$ cat src/rtl/uart_pkg.sv
// uart_pkg: shared definitions for the UART receiver slice.
//   rx_state_t    - receiver FSM states
//   PARITY_*      - parity mode encodings for the PARITY_MODE parameter
//   clks_per_bit  - system clocks per serial bit
package uart_pkg;

  typedef enum logic [2:0] {
    ST_IDLE,
    ST_START,
    ST_DATA,
    ST_PARITY,
    ST_STOP
  } rx_state_t;

  localparam int PARITY_NONE = 0;
  localparam int PARITY_EVEN = 1;
  localparam int PARITY_ODD  = 2;

  function automatic int clks_per_bit(input int clk_freq, input int baud_rate);
    return clk_freq / baud_rate;
  endfunction

endpackage

$ cat src/rtl/uart_rx_core_if.sv
// uart_rx_core_if: received-word output channel of uart_rx_core.
//   out_data    - received word (DATA_BITS wide)
//   out_valid   - a word is held in out_data
//   out_ready   - consumer accepts the held word
//   parity_err  - parity mismatch on the held word
//   frame_err   - a stop bit of the held word sampled low
//   overrun_err - the held word overwrote an unread word
// master: the receiver; slave: the consumer.
interface uart_rx_core_if #(
  parameter int DATA_BITS = 8
);

  logic [DATA_BITS-1:0] out_data;
  logic                 out_valid;
  logic                 out_ready;
  logic                 parity_err;
  logic                 frame_err;
  logic                 overrun_err;

  modport master (
    output out_data, out_valid, parity_err, frame_err, overrun_err,
    input  out_ready
  );

  modport slave (
    input  out_data, out_valid, parity_err, frame_err, overrun_err,
    output out_ready
  );

endinterface

$ cat src/rtl/uart_rx_sync.sv
// uart_rx_sync: brings the asynchronous rx line into the clock domain.
//   clk, rst - system clock, synchronous active-high reset
//   i_rx     - asynchronous serial line (idle high)
//   o_rx_s   - synchronised line (2-FF)
//   o_rx_p   - o_rx_s delayed by one cycle, for start-edge detection
//   o_bit    - bit value seen by the sampler
// Macro UART_RX_MAJORITY_EN: o_bit is the majority of o_rx_s over the
// current and two preceding cycles; otherwise o_bit is o_rx_s.
module uart_rx_sync (
  input  logic clk,
  input  logic rst,
  input  logic i_rx,
  output logic o_rx_s,
  output logic o_rx_p,
  output logic o_bit
);

  logic r_meta;
  logic r_rx_s;
  logic r_rx_p;

  always_ff @(posedge clk) begin
    if (rst) begin
      r_meta <= 1'b1;
      r_rx_s <= 1'b1;
      r_rx_p <= 1'b1;
    end else begin
      r_meta <= i_rx;
      r_rx_s <= r_meta;
      r_rx_p <= r_rx_s;
    end
  end

  assign o_rx_s = r_rx_s;
  assign o_rx_p = r_rx_p;

`ifdef UART_RX_MAJORITY_EN
  // r_rx_p already holds the previous rx_s; one more stage gives the third vote.
  logic r_rx_h2;

  always_ff @(posedge clk) begin
    if (rst) begin
      r_rx_h2 <= 1'b1;
    end else begin
      r_rx_h2 <= r_rx_p;
    end
  end

  assign o_bit = (r_rx_s & r_rx_p) | (r_rx_s & r_rx_h2) | (r_rx_p & r_rx_h2);
`else
  assign o_bit = r_rx_s;
`endif

endmodule

$ cat src/rtl/uart_rx_core.sv
// uart_rx_core: system-clocked UART receiver with mid-bit sampling,
// configurable data width, parity mode and stop-bit count.
//   clk, rst - system clock, synchronous active-high reset
//   rx       - asynchronous serial line (idle high)
//   bus      - received-word channel (uart_rx_core_if.master)
//   busy     - receiver FSM is not idle
// Macro UART_RX_MAJORITY_EN (in uart_rx_sync): 3-sample majority bit voting.
module uart_rx_core
  import uart_pkg::*;
#(
  parameter int CLK_FREQ    = 24000000,
  parameter int BAUD_RATE   = 3000000,
  parameter int DATA_BITS   = 8,
  parameter int PARITY_MODE = PARITY_EVEN,
  parameter int STOP_BITS   = 1
) (
  input  logic             clk,
  input  logic             rst,
  input  logic             rx,
  uart_rx_core_if.master   bus,
  output logic             busy
);

  localparam int C     = clks_per_bit(CLK_FREQ, BAUD_RATE);
  localparam int CNT_W = $clog2(C);
  localparam int IDX_W = (DATA_BITS > 1) ? $clog2(DATA_BITS) : 1;

  logic                 w_rx_s;
  logic                 w_rx_p;
  logic                 w_bit;

  rx_state_t            r_state;
  rx_state_t            w_state_nxt;
  logic [CNT_W-1:0]     r_cnt;
  logic                 w_tick;
  logic                 w_start;
  logic                 w_commit;
  logic [IDX_W-1:0]     r_bit_idx;
  logic [DATA_BITS-1:0] r_shift;
  logic                 r_par_err;
  logic                 r_frm_err;
  logic                 r_stop_idx;
  logic                 w_par_calc;
  logic                 w_par_err;
  logic                 w_frm_final;

  logic [DATA_BITS-1:0] r_out_data;
  logic                 r_out_valid;
  logic                 r_out_perr;
  logic                 r_out_ferr;
  logic                 r_out_ovr;

  uart_rx_sync u_sync (
    .clk    (clk),
    .rst    (rst),
    .i_rx   (rx),
    .o_rx_s (w_rx_s),
    .o_rx_p (w_rx_p),
    .o_bit  (w_bit)
  );

  assign w_tick      = (r_state != ST_IDLE) && (r_cnt == '0);
  assign w_par_calc  = (^r_shift) ^ w_bit;
  assign w_par_err   = (PARITY_MODE == PARITY_ODD) ? ~w_par_calc : w_par_calc;
  // Last stop sample is folded in directly since commit happens on that tick.
  assign w_frm_final = r_frm_err | ~w_bit;

  always_ff @(posedge clk) begin
    if (rst) begin
      r_state <= ST_IDLE;
    end else begin
      r_state <= w_state_nxt;
    end
  end

  always_comb begin
    w_state_nxt = r_state;
    w_start     = 1'b0;
    w_commit    = 1'b0;
    unique case (r_state)
      ST_IDLE: begin
        if (w_rx_p && !w_rx_s) begin
          w_start     = 1'b1;
          w_state_nxt = ST_START;
        end
      end
      ST_START: begin
        if (w_tick) begin
          w_state_nxt = w_bit ? ST_IDLE : ST_DATA;
        end
      end
      ST_DATA: begin
        if (w_tick && (r_bit_idx == IDX_W'(DATA_BITS - 1))) begin
          w_state_nxt = (PARITY_MODE == PARITY_NONE) ? ST_STOP : ST_PARITY;
        end
      end
      ST_PARITY: begin
        if (w_tick) begin
          w_state_nxt = ST_STOP;
        end
      end
      ST_STOP: begin
        if (w_tick && (r_stop_idx == 1'(STOP_BITS - 1))) begin
          w_commit    = 1'b1;
          w_state_nxt = ST_IDLE;
        end
      end
      default: w_state_nxt = ST_IDLE;
    endcase
  end

  always_ff @(posedge clk) begin
    if (rst) begin
      r_cnt      <= '0;
      r_bit_idx  <= '0;
      r_shift    <= '0;
      r_par_err  <= 1'b0;
      r_frm_err  <= 1'b0;
      r_stop_idx <= 1'b0;
    end else begin
      if (w_start) begin
        r_cnt <= CNT_W'(C / 2 - 1);
      end else if (r_state != ST_IDLE) begin
        r_cnt <= w_tick ? CNT_W'(C - 1) : r_cnt - CNT_W'(1);
      end

      if (w_tick) begin
        unique case (r_state)
          ST_START: begin
            r_bit_idx  <= '0;
            r_par_err  <= 1'b0;
            r_frm_err  <= 1'b0;
            r_stop_idx <= 1'b0;
          end
          ST_DATA: begin
            r_shift[r_bit_idx] <= w_bit;
            r_bit_idx          <= r_bit_idx + IDX_W'(1);
          end
          ST_PARITY: r_par_err <= w_par_err;
          ST_STOP: begin
            if (!w_bit) begin
              r_frm_err <= 1'b1;
            end
            r_stop_idx <= r_stop_idx + 1'b1;
          end
          default: ;
        endcase
      end
    end
  end

  // Commit takes priority over a same-cycle transfer: the old word leaves,
  // the new one loads, and overrun is raised only if nobody took the old word.
  always_ff @(posedge clk) begin
    if (rst) begin
      r_out_data  <= '0;
      r_out_valid <= 1'b0;
      r_out_perr  <= 1'b0;
      r_out_ferr  <= 1'b0;
      r_out_ovr   <= 1'b0;
    end else if (w_commit) begin
      r_out_data  <= r_shift;
      r_out_valid <= 1'b1;
      r_out_perr  <= r_par_err;
      r_out_ferr  <= w_frm_final;
      r_out_ovr   <= r_out_valid & ~bus.out_ready;
    end else if (r_out_valid && bus.out_ready) begin
      r_out_valid <= 1'b0;
      r_out_perr  <= 1'b0;
      r_out_ferr  <= 1'b0;
      r_out_ovr   <= 1'b0;
    end
  end

  assign bus.out_data    = r_out_data;
  assign bus.out_valid   = r_out_valid;
  assign bus.parity_err  = r_out_perr;
  assign bus.frame_err   = r_out_ferr;
  assign bus.overrun_err = r_out_ovr;
  assign busy            = (r_state != ST_IDLE);

endmodule

$ cat src/flat_wrapper.sv
// flat-port wrapper written by rule: the top's interface ports become plain ports
module uart_rx_core_flat import uart_pkg::*;
#(
  parameter int CLK_FREQ    = 24000000,
  parameter int BAUD_RATE   = 3000000,
  parameter int DATA_BITS   = 8,
  parameter int PARITY_MODE = PARITY_EVEN,
  parameter int STOP_BITS   = 1
)
  (clk, rst, rx, busy, bus_out_data, bus_out_valid, bus_parity_err, bus_frame_err, bus_overrun_err, bus_out_ready);
  uart_rx_core_if #(.DATA_BITS(DATA_BITS)) bus_i ();
  input  logic clk;
  input  logic rst;
  input  logic rx;
  output logic busy;
  output wire logic [$bits(bus_i.out_data)-1:0] bus_out_data;
  output wire logic [$bits(bus_i.out_valid)-1:0] bus_out_valid;
  output wire logic [$bits(bus_i.parity_err)-1:0] bus_parity_err;
  output wire logic [$bits(bus_i.frame_err)-1:0] bus_frame_err;
  output wire logic [$bits(bus_i.overrun_err)-1:0] bus_overrun_err;
  input wire logic [$bits(bus_i.out_ready)-1:0] bus_out_ready;
  assign bus_out_data = bus_i.out_data;
  assign bus_out_valid = bus_i.out_valid;
  assign bus_parity_err = bus_i.parity_err;
  assign bus_frame_err = bus_i.frame_err;
  assign bus_overrun_err = bus_i.overrun_err;
  assign bus_i.out_ready = bus_out_ready;
  uart_rx_core #(.CLK_FREQ(CLK_FREQ), .BAUD_RATE(BAUD_RATE), .DATA_BITS(DATA_BITS), .PARITY_MODE(PARITY_MODE), .STOP_BITS(STOP_BITS)) u_core (.clk(clk), .rst(rst), .rx(rx), .bus(bus_i), .busy(busy));
endmodule
$ cat config.mk
export PLATFORM = asap7
export DESIGN_NAME = uart_rx_core_flat
export DESIGN_NICKNAME = d
export VERILOG_FILES = /design/src/rtl/uart_pkg.sv /design/src/rtl/uart_rx_core_if.sv /design/src/rtl/uart_rx_sync.sv /design/src/rtl/uart_rx_core.sv /design/src/flat_wrapper.sv
export SDC_FILE = /design/constraint.sdc
export NUM_CORES = 1
export LEC_CHECK = 0
export BUFFER_PORTS_ARGS = -buffer_cell BUFx2_ASAP7_75t_R
export CAP_MARGIN = 20
export CELL_PAD_IN_SITES_DETAIL_PLACEMENT = 0
export CELL_PAD_IN_SITES_GLOBAL_PLACEMENT = 1
export CORE_ASPECT_RATIO = 0.7
export CORE_UTILIZATION = 47
export CORNER = TC
export DETAILED_ROUTE_END_ITERATION = 8
export HOLD_SLACK_MARGIN = 2.0
export PLACE_DENSITY_LB_ADDON = 0.2
export SETUP_SLACK_MARGIN = 10.0
export SLEW_MARGIN = 20
export SYNTH_ARGS = -nofsm -noshare
export SYNTH_HDL_FRONTEND = slang
export SYNTH_HIERARCHICAL = 1
export SYNTH_MINIMUM_KEEP_SIZE = 0
export SYNTH_SLANG_ARGS = --single-unit
$ cat constraint.sdc
# times in ps, capacitances in fF
create_clock -name clk -period 320 [get_ports clk]
set_clock_uncertainty 5 [all_clocks]
set_input_delay 48 -clock clk [delete_from_list [all_inputs] [get_ports clk]]
set_output_delay 48 -clock clk [all_outputs]
set_load 1 [all_outputs]
==> impl_summary.md, run 1 <==
Cells and area
Cells with a size suffix above 1 make up 37.3% of the layout. The number of inserted diodes is 0. The finished cells cover 28.9 um2.

The final net count is 220. From synthesis to final layout, the design area changed by 9.76%.

Synthesis
The synthesized netlist contains 26 unique library cells. Among all flip-flop cells after synthesis, the most frequent one is DFFHQNx1. The register area share after synthesis is 38.8%. After synthesis the netlist holds a flip-flop and latch count of 35. For this run, asynchronously set or reset flops after synthesis account for 0%. A synthesized cell averages 0.133 um2. The proportion of netlist area held by the largest area contributor is 38.8%.

The total nets after synthesis is 202. The count of warnings emitted by yosys is 34. The top cell type by total area after synthesis is DFFHQNx1. The cell area after synthesis is 26.3 um2. In the post-synthesis netlist, the biggest area contributors are DFFHQNx1 (39%), OA211x2 (7.1%), NAND2x1 (6.7%), AOI21x1 (4.9%), XNOR2x2 (4.9%). The synthesized netlist cell count is 198.

Power
Across the VDD grid, the largest voltage drop is 4940 uV. Power comes to 0.369 mW. The relative contribution of sequential cells to total power is 44.0%. The clock network burns 21.0% of the power. The static power due to leakage is 27.4 nW.

The internal power component is 0.239 mW. Combinational logic burns 35.0% of the power. The power per cell area is 12800 nW/um2. The net switching fraction of the power is 35.3%. The net switching power is 0.130 mW.

Timing
The share of the cycle needed by the critical path after routing is 91.3%. Counting I/O delays and the setup requirement, the final critical path takes 292 ps. The final-report hold violation count came to 0. Adding up every negative setup slack in the final design gives 0 ps. Across all setup checks in the final design, the least slack found is 27.9 ps.

The pin slew with the least headroom to its limit is 93.8 ps. The worst slew margin relative to its limit is 70.7%. The final count of negative-setup-slack endpoints is 0.

Setup repair after global routing left no endpoint under its margin. Based on the critical path, the design can be clocked at up to 3.42 GHz. The number of slew-limit violations in the final report is 0.

Critical path
The type of element launching the critical path is a flop. The required time reported for the critical path endpoint is 364 ps. The worst setup path category is reg2reg. The maximum fanout count along the critical path is 21. The largest single stage delay on the critical path is 80 ps. The total buffers and inverters traversed by the critical path is 0. Data on the critical path arrives at its endpoint at 336 ps.

STA classifies the critical path endpoint as a flop. The signal on the critical path passes through AND3x4 > NOR2x1 > AND5x2 > AOI211x1 > OA21x2. The largest delay contributor family on the critical path is simple AND/OR/NAND/NOR gates.

For this design, the slowest cell found on the critical path is DFFHQNx1.

Place
Routability-driven placement finished with a final weighted congestion of 0.551. After legalization and detailed placement, the total HPWL measured 316 um. Prior to clock tree synthesis, the placed netlist has a worst setup slack of 34.9 ps.

The placed cell area is 28.1 um2. The count of buffers added on input and output ports is 16.

Drt
For this run, design rule violations remaining after detail routing come to 0. The initial DRC count is 62. For this block, the routed nets add up to 430 um of wire. The length of the first detailed-routing pass in iterations is 2. The number of nets with antenna violations after routing is 0. The number of vias after detailed routing is 1732. After detailed routing, the average wire length per cell comes to 1.65 um. Dividing the detail-routed via count by the number of cells gives 6.64.

Clocking
The post-cts gate resize count is 0. CTS built an H-tree with a depth of 2. Clock latency on the worst-skew pair, taken at its later pin, is 52 ps. The register clock-pin slew on the reported worst setup and hold paths is 32 ps. In this run, post-CTS hold repair placed 0 buffers.

The master cell of the clock root buffer is BUFx2. TritonCTS built the clock tree. The number of buffers inserted during clock tree synthesis is 5. The number of post-CTS setup repair buffers is 0.

The number of buffers on the longest clock path is 2. The clock drives 35 sinks.

Floorplanning
For this configuration, the core starts out at a cell density of 49.7%. The die is 8.26 um tall. For this design the top-level I/O count stands at 17.

The width of the chip is 10.9 um. In this run the core area contains 22 standard-cell rows. The die area is 90.3 um2. The placeable core region is 52.9 um2.

Worst hold path
The type of the worst min-delay path is in2reg.

Global route
After global routing the overflow that remains totals 0. Entering global routing, the biggest net connects 22 pins. The via count of the first global-routing pass is 1611. The first global-routing pass estimated 720 um of wire. Global routing used 6.13% of the available tracks.

Outcome
The flow ran to the end, and the final reports show no timing, DRC or antenna violations.

Flow run
The count of max-cap constraint violations is 0.
[cell type report]
class	count	area [um2]
Clock buffer	8	0.714
Fill cell	296	24.1
Inverter	27	1.22
Multi-Input combinational cell	122	13.5
Sequential cell	35	10.2
Tap cell	44	1.28
Timing Repair Buffer	25	1.95
[flip-flops by register name (all words and copies together) (netlist names), 3 cells and up]
signal / count
u_core/bus.out_data: 8
u_core/r_shift: 8
u_core/r_state: 3
u_core/r_bit_idx: 3
u_core/r_cnt: 3
[cells by family (layout without fill, tap and decap cells)]
kind of cell              Yosys count  in the layout  share of synthesized area, %
and+or+nand+nor                    64             64                          24.8
AOI/OAI and AO/OA                  50             50                          21.6
buffers and inverters              41             60                          9.93
DFF                                35             35                          38.8
xor gates and xnor gates            8              8                          4.88
[layer usage]
| metal | up-vias | part of all wire (%) | routed length (um) | GRT usage, % |
|---|---|---|---|---|
| M4 | 13 | 8.4 | 36 | 2.56 |
| M5 | 0 | 1.6 | 7 | 1.53 |
| M2 | 929 | 46 | 199 | 15.5 |
| M1 | 705 | - | - | - |
| M7 | - | 0 | 0 | 0 |
| M3 | 85 | 43 | 186 | 10.4 |
| M6 | 0 | 0 | 0 | 0 |
[through the flow]
stage	hold slack [ps]	instances	util (%)
floorplan	44.7	198	-
finish	10.3	261	54.5
detailed placement	46.4	253	53.2
global placement	46.3	253	53.2
global route	5.89	261	54.5
CTS	8.62	261	54.5
[path summary, 6_finish.rpt]
check                                  startpoint                             endpoint  slack [ps]  cells after the start
setup reg to reg   u_core/r_state[0]$_SDFFE_PP0P_  u_core/bus.overrun_err$_SDFFE_PP0P_          28                      5
hold / removal                                 rx      u_core/u_sync/r_meta$_SDFF_PP1_          10                      2
setup / recovery   u_core/r_state[0]$_SDFFE_PP0P_  u_core/bus.overrun_err$_SDFFE_PP0P_          28                      5
hold reg to reg   u_core/u_sync/r_meta$_SDFF_PP1_       u_core/u_sync/o_bit$_SDFF_PP1_          45                      1
[power groups by stage]
stage	logic (mW)	registers (mW)	clock network (mW)
after global routing	0.135	0.164	0.0819
final	0.129	0.162	0.0776
after floorplan	0.125	0.162	0
after global placement	0.127	0.168	0
after CTS	0.129	0.162	0.0784
after detailed placement	0.129	0.168	0
[cell usage after synthesis (2+ instances only)]
master    instances
OA211x2          16
XNOR2x2           8
BUFx2             9
OR4x1             9
OA21x2            9
OR3x1             9
NOR2x1            4
NAND2x1          20
OAI21x1           3
AND4x1            5
AOI21x1          11
BUFx6f            5
AND2x2            3
INVx2             3
AO21x1            7
AOI211x1          3
AND3x1            4
INVx1            24
NAND2x2           2
OR2x2             4
DFFHQNx1         35
[worst register-to-register path, stage by stage, from the launching register on]
cell,delay (ps)
DFFHQNx1,80
AND3x4,47
NOR2x1,17
AND5x2,76
AOI211x1,40
OA21x2,26
[layout by cell type (no fill, tap or decap)]
| master | instances |
|---|---|
| AND3x4 | 1 |
| INVx1 | 24 |
| AO21x1 | 7 |
| OAI21x1 | 3 |
| OA21x2 | 9 |
| AOI21x1 | 11 |
| OA211x2 | 16 |
| AND3x1 | 4 |
| NOR2x1 | 4 |
| BUFx2 | 23 |
| NAND2x1 | 20 |
| XNOR2x2 | 8 |
| NAND3x2 | 1 |
| AND2x2 | 3 |
| BUFx3 | 9 |
| AND5x2 | 1 |
| NAND2x2 | 2 |
| NAND3x1 | 1 |
| DFFHQNx1 | 35 |
| AND4x1 | 5 |
| OR4x1 | 9 |
| INVx2 | 3 |
| BUFx10 | 1 |
| AO32x1 | 1 |
| OR3x1 | 9 |
| AOI211x1 | 3 |
| OR2x2 | 4 |
No activity file was read; power rests on OpenSTA's default activity.
==> run 2, diff against run 1 <==
- CELL_PAD_IN_SITES_DETAIL_PLACEMENT: 0 -> 1
- CELL_PAD_IN_SITES_GLOBAL_PLACEMENT: 1 -> 2
- CORE_UTILIZATION: 47 -> 39
==> run 2 against run 1 <==
Total power grew 1.4%. Hold slack lost 0.38 ps. Critical path depth is the same. Routed wire length grew 15%. Combinational power grew 5%. Sequential power is essentially flat. Non-clock buffer count grew 1. Global-route usage grew 0.10 points. Clock power is essentially flat. Die area grew 16%. Setup slack gained 0.87 ps. Critical endpoint unchanged. Highest routed layer unchanged.
==> impl_summary.md, run 2 (synthesized netlist as in run 1, its figures left out) <==
Global route
The total congestion overflow was 0 (unchanged). The largest net degree at the start of global routing is 22 (unchanged). The via count of the first global-routing pass is 1739 (+7.9%). The combined global-route utilization of all metal layers is 6.23% (+0.10 points). The global-route wire length before repair is 817 um (+13%).

Timing
The share of the cycle needed by the critical path after routing is 91.0% (-0.27 points). The pin slew with the least headroom to its limit is 97.1 ps (+3.26 ps). The final count of negative-setup-slack endpoints was 0 (unchanged).

The final-report hold violation count is 0 (unchanged). Setup repair after global routing left no endpoint under its margin. The number of slew-limit violations in the final report was 0 (unchanged). The worst slew margin relative to its limit came to 69.7% (-1.0 points). The post-route setup TNS is 0 ps (unchanged).

The highest attainable clock frequency is 3.43 GHz (+0.30%). The minimum period implied by the final worst setup slack is 291 ps (-0.868 ps).

Critical path
The kind of cell with the highest combined delay along the critical path is simple AND/OR/NAND/NOR gates. The register-to-register setup slack is 29 ps (about the same). The required time reported for the critical path endpoint came to 367 ps (+3 ps). Among all stages on the critical path, the largest delay is contributed by AND5x2.

The total buffers and inverters traversed by the critical path is 0 (unchanged). The data arrival time of the critical path is 338 ps (+2 ps). The worst setup path is captured at a flop.

The delay of the slowest cell on the worst path was 77 ps (-3 ps). The signal on the critical path passes through AND3x4 > NOR2x1 > AND5x2 > AOI211x1 > OA21x2. The type of element launching the critical path is a flop. The maximum fanout count along the critical path came to 21 (unchanged). By startpoint and endpoint, the worst setup path is classified as reg2reg.

Drt
The number of vias after detailed routing came to 1724 (-0.46%). The routed wire length per instance came to 1.85 um (+12%). The number of vias per cell is 6.43 (-3.1%). The initial DRC count is 40 (-35%).

The number of nets with antenna violations after routing is 0 (unchanged). The count of unresolved DRC violations after routing is 0 (unchanged). The total wirelength of the detailed-routed design is 495 um (+15%). The length of the first detailed-routing pass in iterations is 3 (+1).

Worst hold path
The type of the worst min-delay path is in2reg.

Floorplanning
The placeable core region is 66.0 um2 (+25%). The effective utilization at floorplan is 39.8% (-9.8 points). The die area was 105 um2 (+16%). The width of the chip is 11.8 um (+8.0%).

The floorplan row count came to 25 (+14%). The number of I/O pins is 17 (unchanged). The die height came to 8.87 um (+7.4%).

Clocking
The register clock-pin slew on the reported worst setup and hold paths is 33 ps (about the same). The clock tree from TritonCTS is done. The number of buffers on the longest clock path came to 2 (unchanged).

The number of post-CTS setup repair buffers is 0 (unchanged). The post-cts gate resize count is 0 (unchanged). The total number of H-tree levels is 2 (unchanged). CTS placed an instance of BUFx2 at the clock tree root. The number of buffers inserted during clock tree synthesis is 5 (unchanged). The latest clock arrival within the worst-skew pair is 53 ps (about the same). The number of hold-repair buffers added at the cts stage was 0 (unchanged). The number of clock sinks seen by CTS is 35 (unchanged).

Cells and area
The number of inserted diodes was 0 (unchanged). The final cell count without fillers came to 268 (+2.7%). Leaving out fill and tap cells, the most frequent cell in the layout is DFFHQNx1. Leaving out fill and tap cells, the most frequent cells in the layout are DFFHQNx1 (35), INVx1 (24), BUFx2 (23).

Relative to the synthesized area, the layout overhead comes to 10.8%. The final net count is 221 (+0.45%). The share of cells above drive strength 1 is 37.6% (+0.29 points).

Power
The static power due to leakage was 27.5 nW (+0.19%). The power per cell area is 12800 nW/um2 (+0.46%). The maximum VDD drop came to 2650 uV (-46%).

Place
The detailed placer's ending HPWL is 372 um (+18%). The number of port buffers was 16 (unchanged). The routability-driven placement congestion ratio was 0.531 (-3.6%).

The cell count after placement is 260 (+2.8%).

Flow run
The count of max-cap constraint violations is 0 (unchanged).

Outcome
The flow ran to the end, and the final reports show no timing, DRC or antenna violations.
==> run 2: cell count changes in the layout (fill, tap and decap cells not counted) <==
cell   delta
BUFx3     +1
==> run 2: metrics by stage <==
stage               util (%)  setup WS (ps)  power (mW)  hold WS (ps)  area, um2
CTS                     44.1           31.0       0.376          7.22       29.1
floorplan                  -           56.4       0.287          44.7       26.3
finish                  44.1           28.8       0.374          9.93       29.1
global placement        43.0           38.8       0.299          46.5       28.4
detailed placement      43.0           34.8       0.302          46.7       28.4
global route            44.1           20.4       0.387          5.62       29.1
==> run 2: worst paths after layout <==
path                                                             to                             from  cells past startpoint
worst min-delay path                u_core/u_sync/r_meta$_SDFF_PP1_                               rx                      2
worst max register to register  u_core/bus.overrun_err$_SDFFE_PP0P_   u_core/r_state[2]$_SDFFE_PP0P_                      5
worst max-delay path            u_core/bus.overrun_err$_SDFFE_PP0P_   u_core/r_state[2]$_SDFFE_PP0P_                      5
worst min register to register       u_core/u_sync/o_bit$_SDFF_PP1_  u_core/u_sync/r_meta$_SDFF_PP1_                      1
==> run 2: per-layer routing <==
| metal | global-route usage, % | routed length [um] |
|---|---|---|
| M2 | 15.2 | 228 |
| M7 | 0 | 0 |
| M6 | 0 | 0 |
| M4 | 2.48 | 30 |
| M3 | 11.0 | 225 |
| M5 | 1.88 | 11 |
==> run 2: area by class of cell <==
cell class	count	area, um2
multi-input cells	122	13.5
well taps	50	1.46
flip-flops and latches	35	10.2
fillers	426	36.9
inverters	27	1.22
clock buffers	8	0.714
repair buffers	26	2.04
==> run 2: where the power goes <==
group	total [mW]	leakage (nW)	internal (mW)	switching, mW
Clock	0.0779	0.784	0.0350	0.0429
Sequential	0.160	7.68	0.146	0.0146
Combinational	0.136	19.0	0.0604	0.0755
==> run 3, diff against run 2 <==
- ABC_AREA: not set -> 1
==> run 3 against run 2 <==
Routed wire length down 4.2%. Clock power up 6.0%. Critical path depth increased by 3. Sequential cell count stayed put. First-iteration DRC count is 63% lower. Die area increased by 5.6%. Core utilization shrank 0.41 points. Setup slack worse by 5.1 ps. Via count rose by 3.2%. Critical path type unchanged. Critical endpoint is now u_core/bus.frame_err$_SDFFE_PP0P_. Largest cell class unchanged.
==> impl_summary.md, run 3 <==
Outcome
The flow ran to the end, and the final reports show no timing, DRC or antenna violations.

Global route
The via count of the first global-routing pass is 1734 (-0.29%). The largest net degree at the start of global routing was 19 (-14%). The global-route wire length before repair is 791 um (-3.2%). The total congestion overflow was 0 (unchanged).

The combined global-route utilization of all metal layers came to 5.68% (-0.55 points).

Drt
The number of vias per cell was 6.05 (-5.9%). The count of unresolved DRC violations after routing came to 0 (unchanged). The total wirelength of the detailed-routed design is 474 um (-4.2%). The number of nets with antenna violations after routing was 0 (unchanged). The routed wire length per instance is 1.61 um (-13%). The initial DRC count is 15 (-63%). The number of vias after detailed routing is 1780 (+3.2%). The length of the first detailed-routing pass in iterations is 2 (-1).

Clocking
The number of buffers inserted during clock tree synthesis came to 5 (unchanged). The clock tree from TritonCTS is done. The number of buffers on the longest clock path was 2 (unchanged).

The number of post-CTS setup repair buffers was 0 (unchanged). The register clock-pin slew on the reported worst setup and hold paths is 34 ps (about the same). The number of hold-repair buffers added at the cts stage is 0 (unchanged). The cell sitting at the root of the clock tree is a BUFx2. The number of clock sinks seen by CTS is 35 (unchanged).

The post-cts gate resize count was 0 (unchanged). The total number of H-tree levels is 2 (unchanged). The latest clock arrival within the worst-skew pair came to 53 ps (about the same).

Power
The power per cell area came to 9050 nW/um2 (-30%). The maximum VDD drop is 2090 uV (-21%). The overall power was 0.281 mW (-25%).

The static power due to leakage was 28.7 nW (+4.5%).

Synthesis
The register area share after synthesis is 36.3% (-2.6 points). The proportion of netlist area held by the largest area contributor came to 36.3% (-2.6 points). The most used flip-flop cell after synthesis is DFFHQNx1.

The number of unique standard cell types used by synthesis is 28 (+7.7%). The count of warnings emitted by yosys was 34 (unchanged). The synthesized netlist cell count is 224 (+13%).

The register bit count reported by yosys is 35 (unchanged). The most frequently used cell type in the post-synthesis netlist is DFFHQNx1. The mean cell area of the mapped netlist came to 0.126 um2 (-5.4%). The cell area after synthesis is 28.1 um2 (+7.0%).

Yosys attributes the largest share of cell area to DFFHQNx1 (36%), AOI21x1 (12%), AO21x1 (5.9%), NAND2x1 (5.6%), INVx1 (5.1%). The total nets after synthesis is 228 (+13%). By count the netlist is led by DFFHQNx1 (35), INVx1 (33), AOI21x1 (30). The async set or reset register ratio after synthesis is 0% (unchanged). Of all cell types, the one taking the most synthesized area is DFFHQNx1.

Critical path
The cell with the largest stage delay on the worst path is DFFHQNx1. The register-to-register setup slack is 24 ps (-5 ps). STA classifies the critical path startpoint as a flop.

The category of the worst setup path capture point is a flop. The delay of the slowest cell on the worst path is 80 ps (+3 ps). The total buffers and inverters traversed by the critical path is 2 (+2). The required time reported for the critical path endpoint is 355 ps (-13 ps). Traced cell by cell, the critical path runs through NAND2x2 > NOR2x2 > INVx6 > NAND3x2 > NOR2x2 > INVx2 > AO21x1 > AOI21x1. The number of cells on the worst reg-to-reg path is 8 (+3). The maximum fanout count along the critical path is 11 (-48%). In this design, the critical path's most frequently occurring cell is NOR2x2. The data arrival time of the critical path is 331 ps (-8 ps). The startpoint of the most critical register-to-register path is u_core/r_state[1]$_SDFFE_PP0P_.

The worst setup path category is reg2reg. The largest delay contributor family on the critical path is simple AND/OR/NAND/NOR gates. The worst flop-to-flop path endpoint is u_core/bus.frame_err$_SDFFE_PP0P_.

Place
The detailed placer's ending HPWL is 374 um (+0.65%). The placed cell area is 30.2 um2 (+6.5%). The number of port buffers is 16 (unchanged). The routability-driven placement congestion ratio came to 0.517 (-2.5%).

The cell count after placement is 286 (+10%). The post-placement worst setup slack is 22.7 ps (-12.1 ps).

Cells and area
The number of inserted diodes is 0 (unchanged). The final net count is 245 (+11%). The total non-filler cell area in the finished layout is 31.0 um2 (+6.5%). The most common cell after layout, fill and taps aside is DFFHQNx1. The library cells used most frequently in the layout, excluding fill and tap cells, are DFFHQNx1 (35), INVx1 (33), AOI21x1 (30). The area growth from synthesis to layout is 10.2%.

The end-of-flow core utilization is 43.7% (-0.41 points). The final cell count without fillers is 294 (+9.7%). The share of cells above drive strength 1 is 29.3% (-8.3 points).

Timing
The number of slew-limit violations in the final report came to 0 (unchanged). The final count of negative-setup-slack endpoints is 0 (unchanged). The final-report hold violation count is 0 (unchanged). The final setup slack of the worst path came to 23.7 ps (-5.13 ps).

The minimum period implied by the final worst setup slack is 296 ps (+5.13 ps). The share of the cycle needed by the critical path after routing is 92.6% (+1.6 points). The post-route setup TNS is 0 ps (unchanged). The smallest hold slack came to 4.94 ps (-4.99 ps). The pin slew with the least headroom to its limit came to 91.2 ps (-5.89 ps). Setup repair after global routing left no endpoint under its margin. The highest attainable clock frequency came to 3.37 GHz (-1.7%). The worst slew margin relative to its limit came to 71.5% (+1.8 points).

Floorplanning
The floorplan row count was 26 (+4.0%). The effective utilization at floorplan is 39.7% (-0.15 points). The die area is 111 um2 (+5.6%). The width of the chip is 12.2 um (+2.9%). The number of I/O pins is 17 (unchanged). The die height came to 9.11 um (+2.7%). The placeable core region came to 70.9 um2 (+7.4%).

Worst hold path
The launch point of the worst hold path is rx. For hold timing, the worst endpoint is u_core/u_sync/r_meta$_SDFF_PP1_. The cell count of the worst hold path came to 3 (+1). The worst hold path belongs to the class in2reg.

Flow run
The count of max-cap constraint violations came to 0 (unchanged).
-- run 3: changes by cell type after synthesis, sizes merged, moves of 4 or more --
| cell | previous run | this run |
|---|---|---|
| OR4 | 9 | 0 |
| XOR2 | 0 | 5 |
| XNOR2 | 8 | 2 |
| NOR2 | 4 | 15 |
| AO21 | 7 | 19 |
| OR2 | 4 | 0 |
| OA211 | 16 | 1 |
| BUF | 14 | 8 |
| AOI21 | 11 | 30 |
| INV | 27 | 42 |
-- run 3: kinds of logic after synthesis --
| family | count (synthesis) | share of synthesized area, % |
|---|---|---|
| DFF | 35 | 36.3 |
| buffers and inverters | 50 | 10.0 |
| xor gates and xnor gates | 7 | 3.99 |
| and+or+nand+nor | 65 | 24.4 |
| AOI/OAI and AO/OA | 67 | 25.4 |
-- run 3: cell type report --
type | instances | area [um2]
clock buffer | 7 | 0.685
clock inverter | 1 | 0.0729
fill | 461 | 39.9
inverter | 42 | 2.06
multi-input combinational | 139 | 15.1
sequential | 35 | 10.2
tap | 52 | 1.52
timing repair buffer | 18 | 1.34
-- run 3: power breakdown --
group	internal, mW	total, mW	switching [mW]
Combinational	0.0213	0.0574	0.0361
Sequential	0.135	0.141	0.00550
Clock	0.0359	0.0826	0.0467
Total	0.192	0.281	0.0883
-- run 3: worst max path at each step --
stage          slack, ps                            from  cells past startpoint                                end
6_report              24  u_core/r_state[1]$_SDFFE_PP0P_                      8  u_core/bus.frame_err$_SDFFE_PP0P_
3_5_place_dp          23  u_core/r_state[1]$_SDFFE_PP0P_                      8  u_core/bus.frame_err$_SDFFE_PP0P_
5_1_grt               11  u_core/r_state[1]$_SDFFE_PP0P_                      8  u_core/bus.frame_err$_SDFFE_PP0P_
4_1_cts               20  u_core/r_state[1]$_SDFFE_PP0P_                      8  u_core/bus.frame_err$_SDFFE_PP0P_
3_3_place_gp          28  u_core/r_state[1]$_SDFFE_PP0P_                      8  u_core/bus.frame_err$_SDFFE_PP0P_
2_1_floorplan         63  u_core/r_state[1]$_SDFFE_PP0P_                      7     u_core/r_shift[6]$_SDFFE_PP0P_
-- run 3: metal layers --
metal  vias to the layer above  GRT usage, %  wire length, um
M1                         746             -                -
M2                         978          14.8              250
M3                          42          9.35              187
M4                          14          1.86               24
M5                           0          1.75               11
M6                           0             0                0
M7                           -             0                0
-- run 3: worst register-to-register path, delay by kind of cell, from the launching register on --
kind | cells | stage delay [ps]
flip-flops | 1 | 80
buffers and inverters | 2 | 52
AND/OR/NAND/NOR | 4 | 103
AO/OA/AOI/OAI | 2 | 44
